<file path="config.mk">
export PLATFORM = ihp-sg13g2
export DESIGN_NAME = ser_out_shifter
export DESIGN_NICKNAME = d
export VERILOG_FILES = /design/src/rtl/chameleon2_pkg.sv /design/src/rtl/clk_prescaler.sv /design/src/rtl/ser_out_shifter.sv
export SDC_FILE = /design/constraint.sdc
export NUM_CORES = 1
export LEC_CHECK = 0
export BUFFER_PORTS_ARGS = -buffer_cell sg13g2_buf_2
export CAP_MARGIN = 5
export CORE_MARGIN = 20
export CORE_UTILIZATION = 57
export DETAILED_ROUTE_END_ITERATION = 12
export PLACE_DENSITY = 0.83
export SYNTH_ARGS = -nofsm -noshare
export SYNTH_HDL_FRONTEND = slang
export SYNTH_HIERARCHICAL = 1
export SYNTH_SLANG_ARGS = --single-unit
</file>
<file path="constraint.sdc">
create_clock -name clk50m -period 2.7 [get_ports clk50m]
set_input_delay 0.135 -clock clk50m [delete_from_list [all_inputs] [get_ports clk50m]]
set_output_delay 0.135 -clock clk50m [all_outputs]
set_load 0.01 [all_outputs]
</file>
<file path="src/rtl/chameleon2_pkg.sv">
// Shared definitions for the Chameleon2 serial-output chain driver.
//   ser_state_t    : transfer FSM states
//   SER_*_RST      : idle/reset levels of the ser_out_* pins; the top level
//                    uses the same values to tie the pins off when the
//                    shifter block is not instantiated.
package chameleon2_pkg;

    typedef enum logic [2:0] {
        IDLE,
        BIT_LO,
        BIT_HI,
        LATCH_LO,
        LATCH_HI
    } ser_state_t;

    localparam logic SER_CLK_RST  = 1'b0;
    localparam logic SER_DAT_RST  = 1'b0;
    localparam logic SER_RCLK_RST = 1'b1;

endpackage

</file>
<file path="src/rtl/clk_prescaler.sv">
// Divide-by-CLKDIV tick generator.
//   clk   : system clock
//   rst_n : asynchronous active-low reset
//   clr   : synchronous restart of the count (state entry)
//   tick  : high in the last cycle of each CLKDIV-cycle period
module clk_prescaler #(
    parameter int CLKDIV = 4
) (
    input  logic clk,
    input  logic rst_n,
    input  logic clr,
    output logic tick
);

    localparam int CW = $clog2(CLKDIV + 1);

    logic [CW-1:0] count;

    assign tick = (count == CW'(CLKDIV - 1));

    always_ff @(posedge clk or negedge rst_n) begin
        if (!rst_n)
            count <= '0;
        else if (clr || tick)
            count <= '0;
        else
            count <= count + 1'b1;
    end

endmodule

</file>
<file path="src/rtl/ser_out_shifter.sv">
// Driver for a 74HC595-style serial shift/latch chain.
// Shifts a WIDTH-bit word out at CLKDIV cycles per half bit, then pulses the
// latch clock. Loads arriving mid-transfer coalesce into one follow-up
// transfer of the newest data_in.
//   clk50m, reset_n : clock, asynchronous active-low reset
//   data_in, load   : word to send, single-cycle transfer request
//   busy, done      : transfer in progress, one-cycle latch-issued pulse
//   ser_out_clk/dat/rclk : chain shift clock, serial data, latch clock
module ser_out_shifter
    import chameleon2_pkg::*;
#(
    parameter int WIDTH       = 16,
    parameter int CLKDIV      = 4,
    parameter bit MSB_FIRST   = 1'b1,
    parameter bit AUTO_UPDATE = 1'b0
) (
    input  logic             clk50m,
    input  logic             reset_n,
    input  logic [WIDTH-1:0] data_in,
    input  logic             load,
    output logic             busy,
    output logic             done,
    output logic             ser_out_clk,
    output logic             ser_out_dat,
    output logic             ser_out_rclk
);

    localparam int BW = $clog2(WIDTH + 1);

    ser_state_t       state, state_d;
    logic [WIDTH-1:0] shreg, shreg_d;
    logic [WIDTH-1:0] cap, cap_d;
    logic [WIDTH-1:0] last, last_d;
    logic [BW-1:0]    bitcnt, bitcnt_d;
    logic             pending, pending_d;
    logic             tick, clr;
    logic             start;
    logic             head_d;

    // Prescaler restarts on every state entry, so each timed state lasts
    // exactly CLKDIV cycles.
    assign clr = (state_d != state) || (state == IDLE);

    clk_prescaler #(.CLKDIV(CLKDIV)) u_presc (
        .clk   (clk50m),
        .rst_n (reset_n),
        .clr   (clr),
        .tick  (tick)
    );

    assign start = load || (AUTO_UPDATE && (data_in != last));

    always_comb begin
        state_d   = state;
        shreg_d   = shreg;
        cap_d     = cap;
        last_d    = last;
        bitcnt_d  = bitcnt;
        pending_d = pending;

        // Only explicit loads are remembered; an auto-update change is judged
        // at the latch by comparing against the captured word, so a value
        // that changes and changes back costs no extra transfer.
        if (state != IDLE && load)
            pending_d = 1'b1;

        case (state)
            IDLE: begin
                if (start) begin
                    state_d   = BIT_LO;
                    shreg_d   = data_in;
                    cap_d     = data_in;
                    bitcnt_d  = BW'(WIDTH);
                    pending_d = 1'b0;
                end
            end
            BIT_LO: begin
                if (tick)
                    state_d = BIT_HI;
            end
            BIT_HI: begin
                if (tick) begin
                    shreg_d  = MSB_FIRST ? (shreg << 1) : (shreg >> 1);
                    bitcnt_d = (bitcnt != '0) ? bitcnt - 1'b1 : '0;
                    state_d  = (bitcnt <= BW'(1)) ? LATCH_LO : BIT_LO;
                end
            end
            LATCH_LO: begin
                if (tick)
                    state_d = LATCH_HI;
            end
            LATCH_HI: begin
                last_d    = cap;
                pending_d = 1'b0;
                if (pending || load || (AUTO_UPDATE && (data_in != cap))) begin
                    state_d  = BIT_LO;
                    shreg_d  = data_in;
                    cap_d    = data_in;
                    bitcnt_d = BW'(WIDTH);
                end else begin
                    state_d = IDLE;
                end
            end
            default: state_d = IDLE;
        endcase
    end

    assign head_d = MSB_FIRST ? shreg_d[WIDTH-1] : shreg_d[0];

    always_ff @(posedge clk50m or negedge reset_n) begin
        if (!reset_n) begin
            state   <= IDLE;
            shreg   <= '0;
            cap     <= '0;
            last    <= '0;
            bitcnt  <= '0;
            pending <= 1'b0;
        end else begin
            state   <= state_d;
            shreg   <= shreg_d;
            cap     <= cap_d;
            last    <= last_d;
            bitcnt  <= bitcnt_d;
            pending <= pending_d;
        end
    end

    // Pins are registered from the next-state decode so they are glitch-free
    // yet still track the state register cycle for cycle.
    always_ff @(posedge clk50m or negedge reset_n) begin
        if (!reset_n) begin
            ser_out_clk  <= SER_CLK_RST;
            ser_out_dat  <= SER_DAT_RST;
            ser_out_rclk <= SER_RCLK_RST;
            busy         <= 1'b0;
            done         <= 1'b0;
        end else begin
            ser_out_clk  <= (state_d == BIT_HI);
            ser_out_dat  <= ((state_d == BIT_LO) || (state_d == BIT_HI)) ? head_d : 1'b0;
            ser_out_rclk <= (state_d != LATCH_LO);
            busy         <= (state_d != IDLE);
            done         <= (state_d == LATCH_HI);
        end
    end

endmodule

</file>
# Yosys cells after proc, flatten, opt, wreduce, memory -nomap -nowiden
# Cells that the tools add are included.
# op_classes
n_addsub	2
order_cmp	1
n_eq_ne	13
mux	21
reduce_logical	11
# ops
cell	count
16-bit 2-to-1 mux	3
16-bit case mux with 3 select lines	1
5-bit 2-to-1 mux	4
3-bit 2-to-1 mux	5
3-bit case mux with 5 select lines	1
5-bit case mux with 3 select lines	1
3-bit by 2-bit == test with 1-bit output (second input constant)	4
3-bit nonzero test	3
3-bit by 1-bit == test with 1-bit output (second input constant)	2
3-bit == test (second input constant)	2
5-bit by 1-bit <= comparator with 1-bit output (second input constant)	1
5-bit nonzero test	1
5-bit by 1-bit subtractor with 5-bit output (second input constant)	1
1-bit logical OR	4
1-bit 2-to-1 mux	4
2-bit != test (second input constant)	2
4-bit AND reduction	1
3-bit by 1-bit adder with 3-bit output (second input constant)	1
3-bit logical NOT	1
3-bit by 2-bit != test with 1-bit output (second input constant)	1
3-bit != test	1
2-bit 2-to-1 mux	1
2-bit by 1-bit != test with 1-bit output (second input constant)	1
1-bit case mux with 2 select lines	1
1-bit logical AND	1
# word_totals
regBits	33
inputBits	19
output_inout_bits	5
elab_cells	59

# Longest topological paths before layout
# Gate-level depths: netlist (run 1).
# depth
ltp_word	8
ltp_mapped	8
ltp_nobuf	7

# By module
# Netlist (run 1), hierarchy kept.
# by_module_without_submodules
mod	instances	cells_each	area_each_um2	seq_area_each_um2
ser_out_shifter	1	135	2381.7	1420.7
clk_prescaler	1	10	212.3	147.0

# Worst setup path before layout (run 1)
# No wires, ideal clock.
# synth_timing
path_kind	register to register
start	register u_presc.count[0]
end	register bitcnt[1]
setup_ps	117
arrival_ps	1006
required_time_ps	2583
setup_slack_ps	1577
path_stages_with_launch	9
n_path_buf	1
synth_period_minus_slack_ps	1123
cell_sequence	dfrbpq_1 -> nand2_1 -> nor2_1 -> nor2b_1 -> and2_1 -> buf_8 -> o21ai_1 -> nor3_1 -> a21o_1
# synth_between
elab_chain_len	3
# synth_rtl
element	line_no	rtl
start, declared	clk_prescaler.sv:17	logic [CW-1:0] count;
start signal, assigned	clk_prescaler.sv:27	count <= count + 1'b1;
3-bit by 2-bit == test with 1-bit output	clk_prescaler.sv:19	assign tick = (count == CW'(CLKDIV - 1));
net tick	ser_out_shifter.sv:36	logic tick, clr;
2-bit by 1-bit != test with 1-bit output (no line)	--	
4-bit AND reduction (no line)	--	
end signal, assigned	ser_out_shifter.sv:123	bitcnt <= bitcnt_d;
end, declared	ser_out_shifter.sv:34	logic [BW-1:0] bitcnt, bitcnt_d;
# The timed path passes the listed nets, and every way through them passes these cells.
# A chain may end at the register's enable or synchronous reset.

# Final worst setup path (run 1)
# layout_timing
start	register u_presc.count[0]
end	register shreg[10]
# layout_between
elab_chain_len	3
# layout_rtl
element	line_no	rtl
3-bit by 2-bit == test with 1-bit output	clk_prescaler.sv:19	
net tick	ser_out_shifter.sv:36	
2-bit by 1-bit != test with 1-bit output (no line)	--	
4-bit AND reduction (no line)	--	
end signal, assigned	ser_out_shifter.sv:120	shreg <= shreg_d;
end, declared	ser_out_shifter.sv:31	logic [WIDTH-1:0] shreg, shreg_d;
# The timed path passes the listed nets, and every way through them passes these cells.

==> impl_metrics.yaml, run 1 <==
detailed_routing:
  drc_errors: 0
  drtAntennaViolNets: 0
  routed_wl_um: 4240
  via_per_inst: 6.17
  wl_metal4_um: 127
  wl_per_cell_um: 23.2
  drt_iter0_drc: 33
  first_pass_iters: 4
  metal2Wirelength_um: 2270
  wl_metal3_um: 1840
  num_vias: 1129
min_path:
  whs_path_depth: 3
  min_from: "data_in[0]"
  hold_path_class: "input pin to flip-flop"
critical_path:
  r2r_cells: 8
  timing.critical_path.required_ps: 2810
  arrival_ps: 1620
  rr_endpoint: "shreg[10]$_DFFE_PN0P_"
  start_kind: "flip-flop"
  endpoint: "shreg[10]$_DFFE_PN0P_"
  r2r_setup_slack_ps: 1180
  crit_start: "u_presc/count[0]$_DFF_PN0_"
  crit_path_max_fanout: 8
  end_kind: "flip-flop"
  rr_startpoint: "u_presc/count[0]$_DFF_PN0_"
  critical_path_class: "flip-flop to flip-flop"
floorplanning:
  die-area_sq_um: 11500
  coreArea_sq_um: 4320
  die_h_um: 107
  start_util: 0.601
  ios: 24
  tap_cells: 0
  rows: 17
  fp.dieW_um: 107
synth:
  ys_ff_latch: 32
  ys.flop_type: "dfrbpq_1"
  synth_top_cell_area_share: 0.604
  yosys-top-cells-area: "dfrbpq_1 (60%), nand2_1 (9.8%), a22oi_1 (6.7%)"
  synth_top_area_cell: "dfrbpq_1"
  ys_types: 25
  syn_area_sq_um: 2590
  yosysMostFrequentCell: "nand2_1"
  synth_top_cells_by_count: "nand2_1 (35), dfrbpq_1 (32), a22oi_1 (16)"
  netlist_instances: 145
  synth-seq-area-share: 0.604
  postSynthAreaPerCell_sq_um: 17.9
  ys_warn_count: 4
  syn_nets: 164
sta:
  rsz0062_at_grt: "false"
  setup_viol: 0
  finalCritPeriodShare: 0.562
  slew-limit-headroom: 0.892
  hold_viol_final: 0
  fmax_mhz: 659
  maxSlewViolCount: 0
  period_needed_ps: 1520
  clock_skew_ps: 6.35
  tightest_slew_ps: 271
  drv_fanout: 0
  hold_slack_ps: 84.0
  tns_ps: 0
clocking:
  numCtsBuffers: 9
  cts_tree: "built"
  cts_buffer_depth: 2
  clkTransAtPathRegs_ps: 50
  clk_latency_ps: 220
  htree_levels: 3
  cts.sinks: 32
  ctsHoldBuffers: 0
  root_buffer: "buf_2"
  cts_setup_buffers: 0
  ctsResizeCount: 0
power:
  power.share.sequential: 0.777
  power_leakage_nw: 106
  internal-power_w: 0.000709
  p_clk_frac: 0.193
  swShare: 0.134
  irDropWorstVdd_v: 0.00252
  pwr-share-comb: 0.029
  p_switching_w: 0.000110
  powerDensity_nw_per_um2: 283
run_status:
  status: "finished clean"
finish:
  synthToLayoutAreaGrowth_pct: 11.7
  drive_above_1_share: 0.197
  n_antenna_cell: 0
  num-nets-final: 204
placed_design:
  dp_hpwl_um: 3340
  gp_congestion: 0.511
  numPortBuffers: 23
grt:
  grt_pass1_vias: 1137
  grt_overflow: 0
  grt_pass1_wl_um: 6970
  grt_max_degree: 9
  grt.total_usage: 0.0577
  antenna_found_initial: 0
flow_run:
  maxCapViolations: 0
through the flow:
step                utilization  instances  power [W]  instance area, sq um  worst slack [ps]
global placement          0.652        174   0.000667                  2820              1350
finish                    0.671        183   0.000819                  2900              1180
CTS                       0.671        183   0.000825                  2900              1180
detailed placement        0.652        174   0.000669                  2820              1210
global route              0.671        183   0.000845                  2900              1010
floorplan                     -        145   0.000650                  2590              1580
cells by family after synthesis:
| group | count (synthesis) | share of synthesized area |
|---|---|---|
| AOI/OAI and AO/OA | 34 | 0.135 |
| xor gates and xnor gates | 1 | 0.00560 |
| buffers and inverters | 13 | 0.0434 |
| DFF | 32 | 0.604 |
| and+or+nand+nor | 65 | 0.211 |
layout by cell type (no fill, tap or decap), drive strengths merged:
cell type and n:
and4 1, and2 5, buf 44, nor4 1, nand3 2, xnor2 1
or3 1, nor2 6, nor3 5, a22oi 16, a21o 4, a21oi 3
o21ai 11, nor2b 4, nand2b 3, or2 1, nand2 35, dfrbpq 32
inv 7, nand3b 1
power by group through the flow:
stage           logic (W)  registers, W  clock network (W)
6_report        0.0000239      0.000637           0.000158
5_1_grt         0.0000267      0.000636           0.000182
4_1_cts         0.0000242      0.000636           0.000165
3_5_place_dp    0.0000241      0.000644                  0
3_3_place_gp    0.0000230      0.000644                  0
2_1_floorplan  0.00000606      0.000644                  0
sequential cells by signal, indices dropped and copies added (netlist names):
register,count
bitcnt,5
busy,1
done,1
pending,1
ser_out_clk,1
ser_out_dat,1
ser_out_rclk,1
shreg,16
state,2
u_presc/count,3
worst min path at each step:
stage               slack [ps]                    endpoint
global placement           260  u_presc/count[0]$_DFF_PN0_
CTS                         70        shreg[0]$_DFFE_PN0P_
global route                70        shreg[0]$_DFFE_PN0P_
detailed placement         270  u_presc/count[0]$_DFF_PN0_
floorplan                  230       bitcnt[0]$_DFFE_PN0P_
finish                      80        shreg[0]$_DFFE_PN0P_
worst max-delay path, stage by stage, from the launching register on:
cell and delay [ps]:
dfrbpq_1 210, nand2_1 80, nor2_1 240, nor2b_1 190
and2_1 160, buf_1 180, buf_1 200, a22oi_1 100
nand2_1 50
routing by layer:
metal | GRT usage | part of all wire | up-vias
Metal1 | - | - | 597
Metal5 | 0 | 0 | -
Metal3 | 0.0849 | 0.43 | 24
Metal2 | 0.155 | 0.54 | 508
Metal4 | 0 | 0.030 | 0
layout make-up:
type	instances	area (sq um)
Fill cell	205	1420
Sequential cell	32	1570
Timing Repair Buffer	35	296
Clock buffer	9	81.6
Inverter	7	38.1
Multi-Input combinational cell	100	914
Note: power is estimated with default switching activity, not from simulation.
==> run 2, diff against run 1 <==
--- a/config.mk
+++ b/config.mk
@@ -5,12 +5,14 @@
 export SDC_FILE = /design/constraint.sdc
 export NUM_CORES = 1
 export LEC_CHECK = 0
+export ABC_AREA = 1
 export BUFFER_PORTS_ARGS = -buffer_cell sg13g2_buf_2
 export CAP_MARGIN = 5
+export CORE_ASPECT_RATIO = 1.25
 export CORE_MARGIN = 20
-export CORE_UTILIZATION = 57
+export CORE_UTILIZATION = 50
 export DETAILED_ROUTE_END_ITERATION = 12
-export PLACE_DENSITY = 0.83
+export PLACE_DENSITY = 0.76
 export SYNTH_ARGS = -nofsm -noshare
 export SYNTH_HDL_FRONTEND = slang
 export SYNTH_HIERARCHICAL = 1
==> constraint.sdc (replaced) <==
create_clock -name clk50m -period 1.3 [get_ports clk50m]
set_input_delay 0.065 -clock clk50m [delete_from_list [all_inputs] [get_ports clk50m]]
set_output_delay 0.065 -clock clk50m [all_outputs]
set_load 0.01 [all_outputs]
==> run 2 against run 1 <==
- worst setup slack lost 1100 ps
- critical path depth grew 1
- clock-buffer cell count is the same
- worst hold slack lost 50 ps
- critical endpoint is now shreg[13]$_DFFE_PN0P_
- largest cell class unchanged
- fmax grew 30%
- largest power group unchanged
==> impl_metrics.yaml, run 2 <==
floorplanning:
  die-area_sq_um: 13100
  rows: 21
  start_util: 0.526
  coreArea_sq_um: 5220
  ios: 24
  fp.dieW_um: 106
  tap_cells: 0
  die_h_um: 123
critical_path:
  timing.critical_path.required_ps: 1400
  end_kind: "flip-flop"
  crit_path_max_fanout: 8
  crit_buf_inv: 2
  arrival_ps: 1270
  critical_path.slowest_cell: "dfrbpq_1"
  endpoint: "shreg[13]$_DFFE_PN0P_"
  path_common_cell: "nand2_1"
  slowest_delay_ps: 200
  critPathTopFamily: "simple AND/OR/NAND/NOR gates"
  r2r_cells: 9
  crit_start: "u_presc/count[0]$_DFF_PN0_"
  path_cells: "nand2_2 -> nor2_2 -> nand3b_1 -> nand2_1 -> nor2_2 -> inv_4 -> buf_1 -> nand2_1 -> nand2_1"
  cp_num_cells: 9
  rr_startpoint: "u_presc/count[0]$_DFF_PN0_"
  rr_endpoint: "shreg[13]$_DFFE_PN0P_"
  start_kind: "flip-flop"
  critical_path_class: "flip-flop to flip-flop"
  r2r_setup_slack_ps: 130
detailed_routing:
  wl_per_cell_um: 21.1
  wl_metal4_um: 65
  wl_metal3_um: 1830
  drtAntennaViolNets: 0
  via_per_inst: 5.65
  metal2Wirelength_um: 2530
  routed_wl_um: 4430
  first_pass_iters: 4
  num_vias: 1187
  drt_iter0_drc: 69
  drc_errors: 0
finish:
  ff_latch_area_sq_um: 1570
  layout_commonest_cell: "nand2_1"
  synthToLayoutAreaGrowth_pct: 13.0
  final_cell_mix: "nand2_1 (56), dfrbpq_1 (32), buf_2 (23), nor2_1 (16), a22oi_1 (14)"
  drive_above_1_share: 0.219
  largest_reg_flops: 16
  n_antenna_cell: 0
  fill_cells: 284
  multi_input_area_sq_um: 1020
  final_cell_area_sq_um: 3100
  largest_register: "shreg"
  reg.largest.list: "shreg x16, bitcnt x5, u_presc/count x3"
  final_core_util: 0.595
  num-nets-final: 231
power:
  power.share.sequential: 0.612
  swShare: 0.259
  p_switching_w: 0.000846
  pwr-share-comb: 0.246
  internal-power_w: 0.00242
  irDropWorstVdd_v: 0.0185
  power_leakage_nw: 148
  p_clk_frac: 0.141
  power_w: 0.00326
  powerDensity_nw_per_um2: 1050
clocking:
  clkTransAtPathRegs_ps: 40
  cts_tree: "built"
  clk_latency_ps: 220
  numCtsBuffers: 9
  cts_setup_buffers: 0
  cts_buffer_depth: 2
  htree_levels: 3
  root_buffer: "buf_4"
  cts.sinks: 32
placed_design:
  dp_hpwl_um: 3490
  gp_congestion: 0.507
  numPortBuffers: 23
  post_dp_cell_area_sq_um: 2970
sta:
  tightest_slew_ps: 220
  rsz0062_at_grt: "false"
  hold_slack_ps: 33.9
  tns_ps: 0
  setup_viol: 0
  slew-limit-headroom: 0.912
  finalCritPeriodShare: 0.900
  fmax_mhz: 854
  period_needed_ps: 1170
  maxSlewViolCount: 0
  drv_fanout: 0
  clock_skew_ps: 3.70
  hold_viol_final: 0
synth:
  synth_top_cells_by_count: "nand2_1 (56), dfrbpq_1 (32), nor2_1 (17)"
  ys_warn_count: 4
  yosysMostFrequentCell: "nand2_1"
  ys_types: 21
  synth_top_cell_area_share: 0.571
  synth-seq-area-share: 0.571
  yosys-top-cells-area: "dfrbpq_1 (57%), nand2_1 (15%), a22oi_1 (5.5%)"
  ys.flop_type: "dfrbpq_1"
  netlist_instances: 169
  syn_area_sq_um: 2750
  syn_nets: 188
  ys_ff_latch: 32
  postSynthAreaPerCell_sq_um: 16.3
  synth_top_area_cell: "dfrbpq_1"
run_status:
  status: "finished clean"
grt:
  grt.total_usage: 0.0505
  grt_overflow: 0
  grt_pass1_wl_um: 7030
  grt_max_degree: 9
  grt_pass1_vias: 1169
  antenna_found_initial: 0
min_path:
  hold_path_class: "input pin to flip-flop"
  min_from: "data_in[0]"
flow_run:
  maxCapViolations: 0
-- run 2: cell types whose count changed after synthesis, moves of 3 or more --
cell / before / now
nor2_1: 5 / 17
inv_1: 7 / 10
nand2_1: 35 / 56
o21ai_1: 11 / 5
and2_1: 5 / 0
nor2_2: 1 / 5
nand3_1: 2 / 7
buf_2: 4 / 1
a21o_1: 4 / 1
nor3_1: 4 / 0
nand2_2: 0 / 4
-- run 2: power by group through the flow --
| stage | logic [W] | clock network [W] | registers, W |
|---|---|---|---|
| CTS | 0.000810 | 0.000469 | 0.00200 |
| global route | 0.000910 | 0.000506 | 0.00202 |
| detailed placement | 0.000813 | 0 | 0.00201 |
| finish | 0.000804 | 0.000461 | 0.00200 |
| floorplan | 0.000662 | 0 | 0.00197 |
| global placement | 0.000778 | 0 | 0.00200 |
-- run 2: layer usage --
metal	vias up	part of all wire	GRT usage
Metal4	0	0.015	0
Metal3	15	0.41	0.0750
Metal2	518	0.57	0.133
Metal5	-	0	0
Metal1	654	-	-
-- run 2: kinds of logic (layout without fill, tap and decap cells) --
group / count (synthesis) / after routing / synth area share
buffers and inverters: 17 / 58 / 0.0581
DFF: 32 / 32 / 0.571
AOI/OAI and AO/OA: 23 / 23 / 0.0863
and+or+nand+nor: 95 / 95 / 0.274
xor gates and xnor gates: 2 / 2 / 0.0106
-- run 2: how the worst min path moves through the flow --
stage,cells past startpoint,slack (ps),endpoint
final,3,30,shreg[0]$_DFFE_PN0P_
after global routing,3,20,shreg[0]$_DFFE_PN0P_
after CTS,3,30,shreg[0]$_DFFE_PN0P_
after detailed placement,3,250,shreg[0]$_DFFE_PN0P_
after global placement,3,250,shreg[0]$_DFFE_PN0P_
after floorplan,0,160,bitcnt[0]$_DFFE_PN0P_
-- run 2: repair_timing --
item / 4_1_cts / 5_1_grt
setup endpoints to repair: 0 / 17
hold buffers: 0 / 0
resized for setup: 0 / 1
-- run 2: per-stage QoR --
step	setup slack, ps	std cells
after floorplan	223	169
after global placement	151	201
after detailed placement	51.7	201
after CTS	44.9	210
after global routing	2.51	210
final	130	210
-- run 2: cell type report --
type / count / area share
clock buffers: 9 / 0.0421
repair buffers: 36 / 0.0976
inverters: 13 / 0.0257
flip-flops and latches: 32 / 0.505
multi-input cells: 120 / 0.330
-- run 2: tightest hold or removal path, stage by stage --
cell and delay, ps:
buf_2 60, nand2_1 40, o21ai_1 50
==> run 3, diff against run 2 <==
--- a/config.mk
+++ b/config.mk
@@ -15,5 +15,4 @@
 export PLACE_DENSITY = 0.76
 export SYNTH_ARGS = -nofsm -noshare
 export SYNTH_HDL_FRONTEND = slang
-export SYNTH_HIERARCHICAL = 1
 export SYNTH_SLANG_ARGS = --single-unit
==> run 3 against run 2 <==
- worst setup slack lost 23 ps
- non-clock buffer count rose by 3
- clock power grew 2%
- critical path type unchanged
- critical endpoint is now shreg[3]$_DFFE_PN0P_
==> impl_metrics.yaml, run 3 <==
run_status:
  status: "finished clean"
power:
  powerDensity_nw_per_um2: 574
  irDropWorstVdd_v: 0.00412
  power_leakage_nw: 139
placed_design:
  dp_hpwl_um: 3750
  numPortBuffers: 23
  place_ws_ps: 56.3
  gp_congestion: 0.513
critical_path:
  timing.critical_path.required_ps: 1400
  slowest_delay_ps: 220
  critical_path.slowest_cell: "dfrbpq_1"
  crit_path_max_fanout: 8
  crit_buf_inv: 1
  end_kind: "flip-flop"
  r2r_setup_slack_ps: 110
  r2r_cells: 8
  rr_startpoint: "state[0]$_DFF_PN0_"
  critical_path_class: "flip-flop to flip-flop"
  rr_endpoint: "shreg[3]$_DFFE_PN0P_"
  arrival_ps: 1290
  critPathTopFamily: "simple AND/OR/NAND/NOR gates"
  path_cells: "nor2_2 -> o21ai_1 -> nand2b_1 -> nand2_2 -> nand2_2 -> buf_2 -> nand2_1 -> nand2_1"
  start_kind: "flip-flop"
floorplanning:
  rows: 21
  coreArea_sq_um: 5180
  die-area_sq_um: 13000
  fp.dieW_um: 106
  ios: 24
  tap_cells: 0
  die_h_um: 122
  start_util: 0.523
clocking:
  cts.sinks: 32
  clkTransAtPathRegs_ps: 40
  ctsHoldBuffers: 0
  htree_levels: 3
  numCtsBuffers: 9
  clk_latency_ps: 220
  root_buffer: "buf_4"
  cts_tree: "built"
  cts_buffer_depth: 2
sta:
  setup_viol: 0
  fmax_mhz: 838
  finalCritPeriodShare: 0.918
  slew-limit-headroom: 0.909
  clock_skew_ps: 4.36
  fin_ws_ps: 107
  tns_ps: 0
  tightest_slew_ps: 229
  period_needed_ps: 1190
  hold_viol_final: 0
  drv_fanout: 0
  maxSlewViolCount: 0
  rsz0062_at_grt: "false"
detailed_routing:
  via_per_inst: 5.73
  drtAntennaViolNets: 0
  wl_per_cell_um: 22.1
  wl_metal3_um: 2040
  drt_iter0_drc: 54
  routed_wl_um: 4750
  num_vias: 1232
  wl_metal4_um: 152
  first_pass_iters: 4
  metal2Wirelength_um: 2560
  drc_errors: 0
  highest_layer: "Metal5"
grt:
  grt_max_degree: 9
  grt_overflow: 0
  grt_pass1_vias: 1262
  antenna_found_initial: 0
  grt.total_usage: 0.0573
  grt_pass1_wl_um: 7700
synth:
  postSynthAreaPerCell_sq_um: 16.0
  yosysMostFrequentCell: "nand2_1"
  netlist_instances: 170
  synth_top_cells_by_count: "nand2_1 (51), dfrbpq_1 (32), a22oi_1 (14), inv_1 (14), nor2_1 (14)"
  ys_ff_latch: 32
  ys_warn_count: 1
  ys.flop_type: "dfrbpq_1"
  synth_top_area_cell: "dfrbpq_1"
  synth-seq-area-share: 0.578
  ys_types: 20
  syn_area_sq_um: 2710
  synth_top_cell_area_share: 0.578
  yosys-top-cells-area: "dfrbpq_1 (58%), nand2_1 (14%), a22oi_1 (5.6%)"
  syn_nets: 189
finish:
  n_antenna_cell: 0
  multi_input_area_sq_um: 1040
  final_core_util: 0.608
  ff_latch_area_sq_um: 1570
  fill_cells: 289
  final_cell_mix: "nand2_1 (51), dfrbpq_1 (32), buf_2 (25)"
  largest_reg_flops: 16
  largest_register: "shreg"
  num-nets-final: 236
  drive_above_1_share: 0.191
  reg.largest.list: "shreg x16, bitcnt x5, u_presc.count x3"
  layout_commonest_cell: "nand2_1"
  synthToLayoutAreaGrowth_pct: 16.1
min_path:
  min_from: "data_in[0]"
  worstHoldEndpoint: "shreg[0]$_DFFE_PN0P_"
  hold_path_class: "input pin to flip-flop"
  whs_path_depth: 3
flow_run:
  maxCapViolations: 0
==> run 3: changes by cell type after synthesis, moves of 3 or more <==
cell,before,now
nand2b_1,2,5
nand3_1,7,4
nor2_1,17,14
buf_8,3,0
nand2_1,56,51
inv_1,10,14
nor2_2,5,1
nor3_1,0,5
o21ai_1,5,11
==> run 3: logic make-up after synthesis <==
logic type                after synthesis  share of synthesized area
AOI/OAI and AO/OA                      30                      0.112
xor gates and xnor gates                4                     0.0214
buffers and inverters                  18                     0.0428
DFF                                    32                      0.578
and+or+nand+nor                        86                      0.246
==> run 3: report_power, final <==
group | internal [W] | total, W | switching [W]
logic | 0.0000164 | 0.0000343 | 0.0000179
registers | 0.00130 | 0.00130 | 0.0000000000000000000209
clock network | 0.000252 | 0.000469 | 0.000217
total | 0.00157 | 0.00181 | 0.000235
==> run 3: worst max-delay path by stage <==
| stage | startpoint | end | slack (ps) | cells after the start |
|---|---|---|---|---|
| global placement | state[0]$_DFF_PN0_ | shreg[0]$_DFFE_PN0P_ | 120 | 7 |
| global route | state[0]$_DFF_PN0_ | shreg[3]$_DFFE_PN0P_ | 10 | 9 |
| finish | state[0]$_DFF_PN0_ | shreg[3]$_DFFE_PN0P_ | 110 | 8 |
| CTS | state[0]$_DFF_PN0_ | shreg[3]$_DFFE_PN0P_ | 50 | 8 |
| floorplan | state[0]$_DFF_PN0_ | bitcnt[3]$_DFFE_PN0P_ | 260 | 7 |
| detailed placement | state[0]$_DFF_PN0_ | shreg[3]$_DFFE_PN0P_ | 60 | 8 |
==> run 3: through the flow <==
| step | instance area [sq um] | total power [W] | instances | hold WS (ps) |
|---|---|---|---|---|
| 2_1_floorplan | 2710 | 0.00132 | 170 | 162 |
| 3_3_place_gp | 2980 | 0.00135 | 202 | 258 |
| 3_5_place_dp | 2980 | 0.00135 | 202 | 261 |
| 4_1_cts | 3110 | 0.00182 | 211 | 34.6 |
| 5_1_grt | 3150 | 0.00186 | 215 | 24.2 |
| 6_report | 3150 | 0.00181 | 215 | 34.8 |
==> run 3: final cells by class <==
| type | instances | area share |
|---|---|---|
| Sequential cell | 32 | 0.498 |
| Clock buffer | 9 | 0.0415 |
| Multi-Input combinational cell | 120 | 0.329 |
| Inverter | 15 | 0.0276 |
| Timing Repair Buffer | 39 | 0.104 |
==> run 3: timing repair <==
item / 4_1_cts / 5_1_grt
gates resized for setup: 0 / 2
setup buffers: 0 / 4
setup endpoints to repair: 0 / 16
==> run 3: routing by layer <==
layer | global-route usage | vias to the layer above
Metal1 | - | 675
Metal5 | 0 | -
Metal3 | 0.0841 | 27
Metal4 | 0.00236 | 2
Metal2 | 0.153 | 528
==> run 3: worst register-to-register path: stages, from the launching register on <==
cell	delay, ps
dfrbpq_1	220
nor2_2	110
o21ai_1	140
nand2b_1	160
nand2_2	80
nand2_2	110
buf_2	150
nand2_1	50
nand2_1	60
